## src/rtl/mux_scan_pkg.sv

```systemverilog
`default_nettype none
// ============================================================================
// mux_scan_pkg : shared constants and state encoding for the mux scan sequencer
// Rev 1.0
// ============================================================================
package mux_scan_pkg;

   localparam int NUM_CH  = 6;
   localparam int SEL_W   = 3;
   localparam int DWELL_W = 4;

   typedef enum logic [1:0] {
      ST_IDLE = 2'd0,
      ST_SCAN = 2'd1,
      ST_DONE = 2'd2
   } state_t;

endpackage
`default_nettype wire

```

## src/rtl/chan_next_enabled.sv

```systemverilog
`default_nettype none
// ============================================================================
// chan_next_enabled : lowest enabled channel strictly above idx_i (idx_i = -1
// yields the first enabled channel). Rev 1.0
// ============================================================================
module chan_next_enabled
   import mux_scan_pkg::*;
(
   input  logic [NUM_CH-1:0] mask_i,
   input  logic [SEL_W:0]    idx_i,
   output logic [SEL_W-1:0]  next_o,
   output logic              found_o
);

   // Descending walk so the last hit, i.e. the lowest qualifying index, wins.
   always_comb begin
      next_o  = '0;
      found_o = 1'b0;
      for (int i = NUM_CH - 1; i >= 0; i--) begin
         if (mask_i[i] && ($signed(idx_i) < $signed((SEL_W + 1)'(i)))) begin
            next_o  = SEL_W'(i);
            found_o = 1'b1;
         end
      end
   end

endmodule
`default_nettype wire

```

## src/rtl/mux_scan_sequencer.sv

```systemverilog
`default_nettype none
// ============================================================================
// mux_scan_sequencer : steps a 6:1 mux through enabled channels, samples each
// after a settle time and hands a snapshot downstream on valid/ready. Rev 1.0
// ============================================================================
module mux_scan_sequencer
   import mux_scan_pkg::*;
(
   input  logic               clk,
   input  logic               rst,
   input  logic               start,
   input  logic               cont,
   input  logic [NUM_CH-1:0]  cfg_mask,
   input  logic [DWELL_W-1:0] cfg_dwell,
   output logic [SEL_W-1:0]   sel,
   input  logic               mux_in,
   output logic [NUM_CH-1:0]  frame_data,
   output logic               frame_valid,
   input  logic               frame_ready,
   output logic               busy
);

   state_t              state_q, state_d;
   logic [SEL_W-1:0]    sel_q, sel_d;
   logic [DWELL_W-1:0]  cnt_q, cnt_d;
   logic [DWELL_W-1:0]  dwell_q, dwell_d;
   logic [NUM_CH-1:0]   mask_q, mask_d;
   logic [NUM_CH-1:0]   shadow_q, shadow_d;
   logic [NUM_CH-1:0]   data_q, data_d;
   logic                valid_q, valid_d;

   logic [SEL_W-1:0]    first_idx, next_idx;
   logic                first_found, next_found;
   logic                launch_idle, handshake, relaunch, launch, sample;
   logic [NUM_CH-1:0]   merged;

   chan_next_enabled u_first (
      .mask_i  (cfg_mask),
      .idx_i   ('1),
      .next_o  (first_idx),
      .found_o (first_found)
   );

   chan_next_enabled u_next (
      .mask_i  (mask_q),
      .idx_i   ({1'b0, sel_q}),
      .next_o  (next_idx),
      .found_o (next_found)
   );

   assign launch_idle = (state_q == ST_IDLE) && start && first_found;
   assign handshake   = (state_q == ST_DONE) && valid_q && frame_ready;
   assign relaunch    = handshake && cont && first_found;
   assign launch      = launch_idle || relaunch;
   assign sample      = (state_q == ST_SCAN) && (cnt_q == dwell_q);
   assign merged      = shadow_q | (NUM_CH'(mux_in) << sel_q);

   always_ff @(posedge clk or posedge rst) begin
      if (rst) begin
         state_q <= ST_IDLE;
      end else begin
         state_q <= state_d;
      end
   end

   always_comb begin
      state_d = state_q;
      case (state_q)
         ST_IDLE: if (launch_idle) state_d = ST_SCAN;
         ST_SCAN: if (sample && !next_found) state_d = ST_DONE;
         ST_DONE: if (handshake) state_d = relaunch ? ST_SCAN : ST_IDLE;
         default: state_d = ST_IDLE;
      endcase
   end

   always_comb begin
      busy = (state_q != ST_IDLE);
   end

   always_comb begin
      sel_d    = sel_q;
      cnt_d    = cnt_q;
      dwell_d  = dwell_q;
      mask_d   = mask_q;
      shadow_d = shadow_q;
      data_d   = data_q;
      valid_d  = valid_q;

      if (handshake) begin
         valid_d = 1'b0;
      end

      if (launch) begin
         mask_d   = cfg_mask;
         dwell_d  = cfg_dwell;
         shadow_d = '0;
         sel_d    = first_idx;
         cnt_d    = '0;
      end else if (state_q == ST_SCAN) begin
         if (!sample) begin
            cnt_d = cnt_q + 1'b1;
         end else begin
            shadow_d = merged;
            cnt_d    = '0;
            if (next_found) begin
               sel_d = next_idx;
            end else begin
               data_d  = merged;
               valid_d = 1'b1;
            end
         end
      end
   end

   always_ff @(posedge clk or posedge rst) begin
      if (rst) begin
         sel_q    <= '0;
         cnt_q    <= '0;
         dwell_q  <= '0;
         mask_q   <= '0;
         shadow_q <= '0;
         data_q   <= '0;
         valid_q  <= 1'b0;
      end else begin
         sel_q    <= sel_d;
         cnt_q    <= cnt_d;
         dwell_q  <= dwell_d;
         mask_q   <= mask_d;
         shadow_q <= shadow_d;
         data_q   <= data_d;
         valid_q  <= valid_d;
      end
   end

   assign sel         = sel_q;
   assign frame_data  = data_q;
   assign frame_valid = valid_q;

endmodule
`default_nettype wire
```

## config.mk

```make
export PLATFORM = asap7
export DESIGN_NAME = mux_scan_sequencer
export DESIGN_NICKNAME = d
export VERILOG_FILES = /design/src/rtl/mux_scan_pkg.sv /design/src/rtl/chan_next_enabled.sv /design/src/rtl/mux_scan_sequencer.sv
export SDC_FILE = /design/constraint.sdc
export NUM_CORES = 1
export LEC_CHECK = 0
export BUFFER_PORTS_ARGS = -buffer_cell BUFx2_ASAP7_75t_R
export CAP_MARGIN = 10
export CORE_UTILIZATION = 40
export CORNER = WC
export CTS_BUF_LIST = BUFx8_ASAP7_75t_R
export DETAILED_ROUTE_END_ITERATION = 10
export GPL_TIMING_DRIVEN = 0
export HOLD_SLACK_MARGIN = 6.0
export MAX_ROUTING_LAYER = M5
export PLACE_DENSITY_LB_ADDON = 0.08
export SYNTH_ARGS = -nofsm -noshare
export SYNTH_HDL_FRONTEND = slang
export SYNTH_SLANG_ARGS = --single-unit
export TNS_END_PERCENT = 1
```

## constraint.sdc

```tcl
# times in ps, capacitances in fF
create_clock -name clk -period 1100 [get_ports clk]
set_input_delay 220 -clock clk [delete_from_list [all_inputs] [get_ports clk]]
set_output_delay 220 -clock clk [all_outputs]
set_load 1 [all_outputs]
```

==> reports/results.ini, run 1 <==
[yosys]
ys_types = 29
synth_comb_area_leader = compound AO/OA/AOI/OAI gates
synthXorXnorAreaFrac_pct = 3.27
syn_area_sq_um = 25.0
synth-compound-area-share_pct = 23.6
synthCells = 173
synth-simple-area-share_pct = 20.7
avgSynthCellArea_sq_um = 0.145
synth-seq-cells = 31
ys_warn_count = 1
yosys.area_share.adder_pct = 0
synth-seq-area-share_pct = 47.0

[global_routing]
grt_usage_pct = 7.83
grt_pass1_vias = 1619
grt_max_degree = 18
grt_pass1_wl_um = 748
gr-total-overflow = 0

[placement]
placed_area_sq_um = 30.1
dpl.hpwl_um = 352
place.gp.congestion = 0.553
port_buffers = 26

[power]
power.leakage_uw = 0.304
switching_share_pct = 34.6
vdd_drop_max_v = 0.000869
power_frac_clock_pct = 16.5
combPwrFrac_pct = 47.6
p_switching_uw = 49.1
power_density_mw_per_mm2 = 4550
pwr-share-seq_pct = 35.9
intPower_uw = 92.5

[detailed_routing]
wl_per_cell_um = 1.53
vias = 1692
routed_wl_um = 448
drc = 0
firstDrtPassIters = 3
drtIter0Drc = 21
viasPerCell = 5.77
ant_nets = 0

[setup_path]
cp_slowest_cell = DFFASRHQNx1
critPathKind = flip-flop to output pin
cp_max_fo = 7
startpoint_type = flip-flop
slowest_delay_ps = 126
path_delay_family = flip-flops
crit_chain = INVx2 > BUFx2
worst-path-buf-inv = 2
end_kind = output pin
worst_ep_arrival_time_ps = 282
reg2reg_from = cnt_q[0]
cp_data_required_time_ps = 880
crit_start = sel[2]

[timing]
finalHoldViolCount = 0
fmax_ghz = 1.99
tns_ps = 0
finalSetupViolCount = 0
finalCriticalPeriod_ps = 502
clock_skew_ps = 2.63
rsz0062_at_grt = no
worstMarginPinSlew_ps = 140
drv_slew = 0
relSlewSlack_pct = 56.3
post-route-period-util_pct = 45.6

[floorplanning]
die_area_sq_um = 98.1
die_y_um = 9.91
start_util_pct = 42.2
num_io_pins = 27
num_rows = 28
coreArea_sq_um = 59.2
die-width_um = 9.91

[clock_network]
clk_pin_slew_ps = 20
h-tree-depth = 2
postCtsSetupBuffers = 0
cts_buffers = 5
hold_buffers = 0
clkSinkCount = 31
clockBufferDepth = 2
ctsRootBufferMaster = BUFx8
insertion_delay_ps = 66
cts-resized-gates = 0
cts_tree = done

[worst_hold_path]
min_path_type = flip-flop to flip-flop
min-delay-start = frame_data[3]

[finish]
layout.nets = 253
final_cell_mix = DFFASRHQNx1 (31), TIEHIx1 (31), BUFx2 (30)
n_antenna_cell = 0
final_area_sq_um = 31.2
synthToLayoutAreaGrowth_pct = 24.7
fillers = 338
drive_above_1_share_pct = 38.0

[run]
max-cap-violations = 0

[status]
outcome = completed

## power groups by stage
stage	clock network (uW)	logic, uW	registers, uW
2_1_floorplan	0	57.6	50.3
3_3_place_gp	0	67.0	51.7
3_5_place_dp	0	67.5	51.6
4_1_cts	23.9	68.0	51.1
5_1_grt	25.0	71.2	51.9
6_report	23.5	67.5	51.0
## stage by stage
| step | hold slack [ps] | setup slack [ps] | utilization, % | power, uW | cells |
|---|---|---|---|---|---|
| 5_1_grt | 86.2 | 588 | 52.7 | 148 | 293 |
| 3_5_place_dp | 84.5 | 537 | 50.8 | 119 | 286 |
| 2_1_floorplan | 80.7 | 602 | - | 108 | 203 |
| 6_report | 83.0 | 598 | 52.7 | 142 | 293 |
| 3_3_place_gp | 83.8 | 538 | 50.4 | 119 | 285 |
| 4_1_cts | 84.6 | 597 | 52.7 | 143 | 293 |
## worst reg2reg max path: cells and delay by family, from the launching register on
kind,cells,stage delay (ps)
xor gates and xnor gates,1,55
DFF,1,125
and+or+nand+nor,3,188
AOI/OAI and AO/OA,2,84
## sequential cells by signal, indices dropped and copies added, names as in the netlist
signal and flops:
cnt_q 4, dwell_q 4, frame_data 6, frame_valid 1
mask_q 5, sel 3, shadow_q 6, state_q 2
## synthesized netlist by cell type (all sizes together)
| master | number | area share [%] |
|---|---|---|
| AOI21 | 7 | 3.3 |
| OR3 | 6 | 2.2 |
| NAND3 | 1 | 0.64 |
| AND3 | 8 | 2.8 |
| OAI21 | 3 | 1.4 |
| AND2 | 4 | 1.4 |
| OA22 | 1 | 0.58 |
| OR4 | 2 | 0.82 |
| AO31 | 1 | 0.93 |
| INV | 21 | 3.8 |
| NAND2 | 17 | 5.9 |
| NOR2 | 9 | 3.1 |
| NOR3 | 1 | 0.64 |
| OR2 | 7 | 2.7 |
| BUF | 5 | 1.5 |
| AOI211 | 1 | 0.70 |
| OA21 | 22 | 9.0 |
| TIEHI | 1 | 0.17 |
| XOR2 | 5 | 3.3 |
| AO32 | 1 | 0.47 |
| AO21 | 10 | 3.5 |
| OA211 | 8 | 3.7 |
| DFFASRHQN | 31 | 47 |
| AND5 | 1 | 0.47 |
## cell type report
cell class / count / area, sq um / area share, %
clock inverter: 1 / 0.0583 / 0.187
sequential: 31 / 11.8 / 37.7
clock buffer: 6 / 1.05 / 3.37
tie: 31 / 1.36 / 4.35
timing repair buffer: 27 / 2.10 / 6.74
multi-input combinational: 115 / 11.9 / 38.1
inverter: 21 / 0.962 / 3.09
buffer: 5 / 0.379 / 1.22
tap: 56 / 1.63 / 5.24
## routing by layer
layer,wire (um),part of all wire (%),GRT usage (%)
M2,187,42,13.9
M3,216,48,11.3
M4,30,6.7,2.15
M5,14,3.1,2.11
M6,0,0,-
M7,0,0,-
## path summary, 6_finish.rpt
path | endpoint | slack (ps) | depth (start not counted)
max | sel[2] | 598 | 2
min | frame_data[3] | 83 | 1
max reg2reg | sel[0] | 642 | 6
min reg2reg | frame_data[3] | 83 | 1
max in group asynchronous | sel[0] | 823 | 3
min in group asynchronous | state_q[1] | 180 | 2
## cells by family (layout without fill, tap and decap cells)
group / Yosys count / after routing
buf+inv: 26 / 60
compound gates: 54 / 54
xor+xnor: 5 / 5
other cells: 1 / 31
flops: 31 / 31
simple gates: 56 / 56
Note: power is estimated with default switching activity, not from simulation.
==> inputs of run 2 (changes only) <==
--- a/config.mk
+++ b/config.mk
@@ -5,6 +5,7 @@
 export SDC_FILE = /design/constraint.sdc
 export NUM_CORES = 1
 export LEC_CHECK = 0
+export ABC_AREA = 1
 export BUFFER_PORTS_ARGS = -buffer_cell BUFx2_ASAP7_75t_R
 export CAP_MARGIN = 10
 export CORE_UTILIZATION = 40
==> constraint.sdc (replaced) <==
# times in ps, capacitances in fF
create_clock -name clk -period 490 [get_ports clk]
set_input_delay 98 -clock clk [delete_from_list [all_inputs] [get_ports clk]]
set_output_delay 98 -clock clk [all_outputs]
set_load 1 [all_outputs]
==> reports/results.ini, run 2 <==
[placement]
port_buffers = 26  ; unchanged
dpl.hpwl_um = 385  ; +9.3%
place.gp.congestion = 0.534  ; -3.5%

[clock_network]
cts_tree = done
clk_pin_slew_ps = 21  ; about the same
postCtsSetupBuffers = 0  ; unchanged
h-tree-depth = 2  ; unchanged
hold_buffers = 0  ; unchanged
clockBufferDepth = 2  ; unchanged
ctsRootBufferMaster = BUFx8
cts-resized-gates = 0  ; unchanged
clkSinkCount = 31  ; unchanged
insertion_delay_ps = 66  ; about the same
cts_buffers = 5  ; unchanged

[floorplanning]
num_io_pins = 27  ; unchanged
coreArea_sq_um = 71.4  ; +21%
num_rows = 31  ; +11%
start_util_pct = 41.1  ; -1.1 points
die-width_um = 10.6  ; +6.7%
die_y_um = 10.6  ; +6.7%
die_area_sq_um = 112  ; +14%

[yosys]
ys_warn_count = 1  ; unchanged
synth_most_common_cell = NOR2x1
avgSynthCellArea_sq_um = 0.140  ; -2.8%
synth-main-ff-cell = DFFASRHQNx1
syn_area_sq_um = 29.4  ; +17%
yosys.area.top_type_share_pct = 40.0  ; -7.0 points
synth-seq-cells = 31  ; unchanged
ys_types = 29  ; unchanged
synthTopCellsByArea = DFFASRHQNx1 (40%), NOR2x1 (9.5%), NAND2x1 (7.2%)
synth_top_cell_by_area = DFFASRHQNx1
synth-seq-area-share_pct = 40.0  ; -7.0 points
synthArstFlopShare_pct = 100  ; unchanged
synthCells = 209  ; +21%
netlist_top_cells_count = NOR2x1 (32), DFFASRHQNx1 (31), INVx1 (29)

[detailed_routing]
firstDrtPassIters = 2  ; -1
wl_m3_um = 236  ; +9.3%
vias = 1837  ; +8.6%
routed_wl_um = 485  ; +8.3%
wl_m2_um = 209  ; +12%
ant_nets = 0  ; unchanged
drc = 0  ; unchanged
drtIter0Drc = 9  ; -57%
wl_per_cell_um = 1.44  ; -5.6%
wl_m4_um = 24  ; -20%
viasPerCell = 5.47  ; -5.3%

[timing]
post-route-period-util_pct = 88.1
drv_slew = 0  ; unchanged
fmax_ghz = 2.32
worstMarginPinSlew_ps = 112  ; -28.0 ps
finalSetupViolCount = 0  ; unchanged
rsz0062_at_grt = no
clock_skew_ps = 2.72  ; +0.0857 ps
finalCriticalPeriod_ps = 432
relSlewSlack_pct = 65.0  ; +8.7 points
tns_ps = 0  ; unchanged
finalHoldViolCount = 0  ; unchanged

[setup_path]
end_kind = flip-flop
cp_max_fo = 10  ; +3
startpoint_type = flip-flop
crit_chain = XNOR2x1 > NAND3x2 > NOR2x2 > INVx6 > NOR2x2 > BUFx12f > NAND2x2 > OA21x2
cp_slowest_cell = DFFASRHQNx1
crit_top_cell = NOR2x2
worst_ep_arrival_time_ps = 469  ; +188 ps
critPathKind = flip-flop to flip-flop
cp_data_required_time_ps = 527  ; -353 ps
slowest_delay_ps = 128  ; +3 ps

[finish]
final_util_pct = 49.9  ; -2.8 points
synthToLayoutAreaGrowth_pct = 21.4
drive_above_1_share_pct = 27.7  ; -10 points
final_common_cell = NOR2x1
layout.nets = 289  ; +14%
n_antenna_cell = 0  ; unchanged
final_cell_mix = NOR2x1 (32), DFFASRHQNx1 (31), TIEHIx1 (31)

[power]
vdd_drop_max_v = 0.00206  ; +140%
power.leakage_uw = 0.330  ; +8.7%
power_density_mw_per_mm2 = 10000  ; +120%

[global_routing]
grt_max_degree = 17  ; -1
grt_pass1_wl_um = 828  ; +11%
gr-total-overflow = 0  ; unchanged
grt_usage_pct = 7.68  ; -0.16 points
grt_pass1_vias = 1777  ; +9.8%

[run]
max-cap-violations = 0  ; unchanged

[status]
outcome = completed

[worst_hold_path]
min_path_type = primary input to async pin

==> run 2: layout make-up <==
cell class	instances	area, sq um
Multi-Input combinational cell	133	14.7
Tap cell	62	1.81
Fill cell	424	35.8
Clock inverter	3	0.175
Sequential cell	31	11.8
Timing Repair Buffer	27	2.10
Clock buffer	5	0.875
Tie cell	31	1.36
Buffer	9	1.17
Inverter	35	1.74
==> run 2: layer usage <==
metal	GRT usage, %	vias to the layer above	share of wire [%]
M7	-	-	0
M6	-	0	0
M5	1.75	0	2.9
M4	1.90	16	4.9
M3	11.9	58	49
M2	13.2	1024	43
M1	-	739	-
==> run 2: path summary, 6_finish.rpt <==
kind	start	endpoint	slack, ps	cells past startpoint
max	cnt_q[0]	frame_data[5]	58	8
min	rst	cnt_q[2]	56	2
max reg2reg	cnt_q[0]	frame_data[5]	58	8
min reg2reg	frame_data[0]	frame_data[0]	82	1
max in group asynchronous	rst	shadow_q[2]	335	3
min in group clk	cfg_dwell[3]	dwell_q[3]	62	2
==> run 2: through the flow <==
stage	instances	instance area, sq um	hold slack (ps)	total power [uW]	worst slack [ps]
final	336	35.6	55.7	356	58.2
after floorplan	239	30.7	79.2	280	84.6
after global placement	327	34.4	82.1	308	58.8
after global routing	336	35.6	59.3	374	39.7
after CTS	336	35.6	57.4	360	55.3
after detailed placement	328	34.6	82.7	310	58.6
==> run 2: cells by family after synthesis <==
kind of cell	after synthesis	share of synthesized area (%)
other	1	0.149
AND/OR/NAND/NOR	78	28.3
AO/OA/AOI/OAI	49	18.3
flip-flops	31	40.0
buffers and inverters	44	9.84
XOR/XNOR	6	3.43
==> run 2: critical path: cells and delay by family, from the launching register on <==
kind / cells / cell delay [ps]
flip-flops: 1 / 128
AND/OR/NAND/NOR: 4 / 114
buffers and inverters: 2 / 68
XOR/XNOR: 1 / 57
AO/OA/AOI/OAI: 1 / 31
==> run 2: power by group <==
part	total (uW)	internal, uW	switching, uW
Sequential	106	86.2	19.3
Combinational	200	88.5	112
Clock	50.3	28.3	22.0
==> inputs of run 3 (changes only) <==
--- a/config.mk
+++ b/config.mk
@@ -15,7 +15,7 @@
 export GPL_TIMING_DRIVEN = 0
 export HOLD_SLACK_MARGIN = 6.0
 export MAX_ROUTING_LAYER = M5
-export PLACE_DENSITY_LB_ADDON = 0.08
+export REMOVE_ABC_BUFFERS = 1
 export SYNTH_ARGS = -nofsm -noshare
 export SYNTH_HDL_FRONTEND = slang
 export SYNTH_SLANG_ARGS = --single-unit
==> reports/results.ini, run 3 (synthesis gave the netlist of run 2 again) <==
[setup_path]
worst-r2r-setup-slack_ps = 34  ; -24 ps
crit_top_cell = NOR2x2
critPathCapture = state_q[0]
cp_data_required_time_ps = 527  ; about the same
slowest_delay_ps = 161  ; +33 ps
cp_slowest_cell = DFFASRHQNx1
r2r-end = state_q[0]
crit_start = sel[2]
crit_chain = INVx5 > NOR2x2 > AOI21x1 > NAND3x2 > NOR2x2 > INVx1 > AO21x1
worst_ep_arrival_time_ps = 492  ; +23 ps
reg2reg_from = sel[2]
cp_max_fo = 14  ; +4
critPathKind = flip-flop to flip-flop
end_kind = flip-flop
rr_worst_depth = 7  ; -1
startpoint_type = flip-flop

[clock_network]
postCtsSetupBuffers = 0  ; unchanged
clkSinkCount = 31  ; unchanged
clockBufferDepth = 2  ; unchanged
insertion_delay_ps = 66  ; about the same
clk_pin_slew_ps = 20  ; about the same
cts_buffers = 5  ; unchanged
cts_tree = done
ctsRootBufferMaster = BUFx8
cts-resized-gates = 0  ; unchanged
hold_buffers = 0  ; unchanged
h-tree-depth = 2  ; unchanged

[finish]
final_util_pct = 48.9  ; -0.98 points
fillers = 419  ; -1.2%
synthToLayoutAreaGrowth_pct = 19.0
n_antenna_cell = 0  ; unchanged
stdcell_count = 330  ; -1.8%
layout.nets = 283  ; -2.1%
drive_above_1_share_pct = 25.4  ; -2.4 points
final_cell_mix = NOR2x1 (32), DFFASRHQNx1 (31), TIEHIx1 (31)
final_common_cell = NOR2x1

[power]
power_uw = 350  ; -1.8%
power.leakage_uw = 0.309  ; -6.3%
power_density_mw_per_mm2 = 10000  ; +0.22%
vdd_drop_max_v = 0.00187  ; -9.5%

[floorplanning]
coreArea_sq_um = 71.4  ; unchanged
start_util_pct = 41.1  ; unchanged
die_area_sq_um = 112  ; unchanged
die_y_um = 10.6  ; unchanged
num_rows = 31  ; unchanged
num_io_pins = 27  ; unchanged
die-width_um = 10.6  ; unchanged

[run]
max-cap-violations = 0  ; unchanged

[placement]
dpl.hpwl_um = 375  ; -2.7%
dp_cells = 322  ; -1.8%
place.gp.congestion = 0.554  ; +3.8%
port_buffers = 26  ; unchanged
preCtsSetupSlack_ps = 31.0  ; -27.6 ps

[timing]
finalSetupViolCount = 0  ; unchanged
worstMarginPinSlew_ps = 207  ; +95.0 ps
relSlewSlack_pct = 35.3  ; -30 points
tns_ps = 0  ; unchanged
rsz0062_at_grt = no
post-route-period-util_pct = 93.0  ; +4.8 points
finalCriticalPeriod_ps = 456  ; +23.7 ps
fmax_ghz = 2.20  ; -5.2%
fin_ws_ps = 34.4  ; -23.7 ps
drv_slew = 0  ; unchanged
clock_skew_ps = 2.79  ; +0.0718 ps
finalHoldViolCount = 0  ; unchanged

[detailed_routing]
routed_wl_um = 470  ; -3.1%
viasPerCell = 5.45  ; -0.40%
firstDrtPassIters = 2  ; unchanged
ant_nets = 0  ; unchanged
wl_per_cell_um = 1.42  ; -1.3%
drtIter0Drc = 9  ; unchanged
drc = 0  ; unchanged
vias = 1797  ; -2.2%

[status]
outcome = completed

[worst_hold_path]
min_path_type = primary input to async pin

[global_routing]
grt_usage_pct = 7.55  ; -0.12 points
grt_pass1_wl_um = 824  ; -0.48%
gr-total-overflow = 0  ; unchanged
grt_max_degree = 21  ; +4
grt_pass1_vias = 1860  ; +4.7%

run 3: report_power, final:
group | internal [uW] | switching [uW] | leakage (uW)
clock | 28.1 | 21.0 | 0.0179
sequential | 86.2 | 24.2 | 0.0681
combinational | 84.4 | 106 | 0.223
run 3: critical path: cells and delay by family (launching register included):
kind            cells  cell delay [ps]
compound gates      2               62
buf+inv             2               79
flops               1              161
simple gates        3              121
run 3: metal layers:
metal  global-route usage (%)  wire (um)  up-vias
M7                          -          0        -
M5                       2.09         18        0
M4                       1.97         28       18
M3                       11.1        222       64
M2                       13.2        201      988
M6                          -          0        0
M1                          -          -      727
run 3: layout make-up:
cell class	instances	area (sq um)	share of cell area [%]
clock buffer	5	0.875	2.50
clock inverter	3	0.146	0.417
inverter	35	1.74	4.97
multi-input combinational	133	14.7	42.0
sequential	31	11.8	33.6
tap	62	1.81	5.18
tie	31	1.36	3.88
timing repair buffer	30	2.60	7.43
run 3: how the worst min path moves through the flow:
stage,startpoint,end,slack (ps),cells past startpoint
2_1_floorplan,frame_data[0],frame_data[0],79,1
3_3_place_gp,frame_data[4],frame_data[4],82,1
3_5_place_dp,frame_data[0],frame_data[0],83,1
4_1_cts,rst,state_q[1],50,2
5_1_grt,rst,state_q[1],51,2
6_report,rst,dwell_q[1],50,2
run 3: per-stage QoR:
stage               hold slack, ps  instance area [sq um]
finish                        50.3                   34.9
global route                  51.3                   34.9
CTS                           50.4                   34.9
detailed placement            83.0                   33.9
global placement              82.2                   33.2
floorplan                     79.5                   29.5
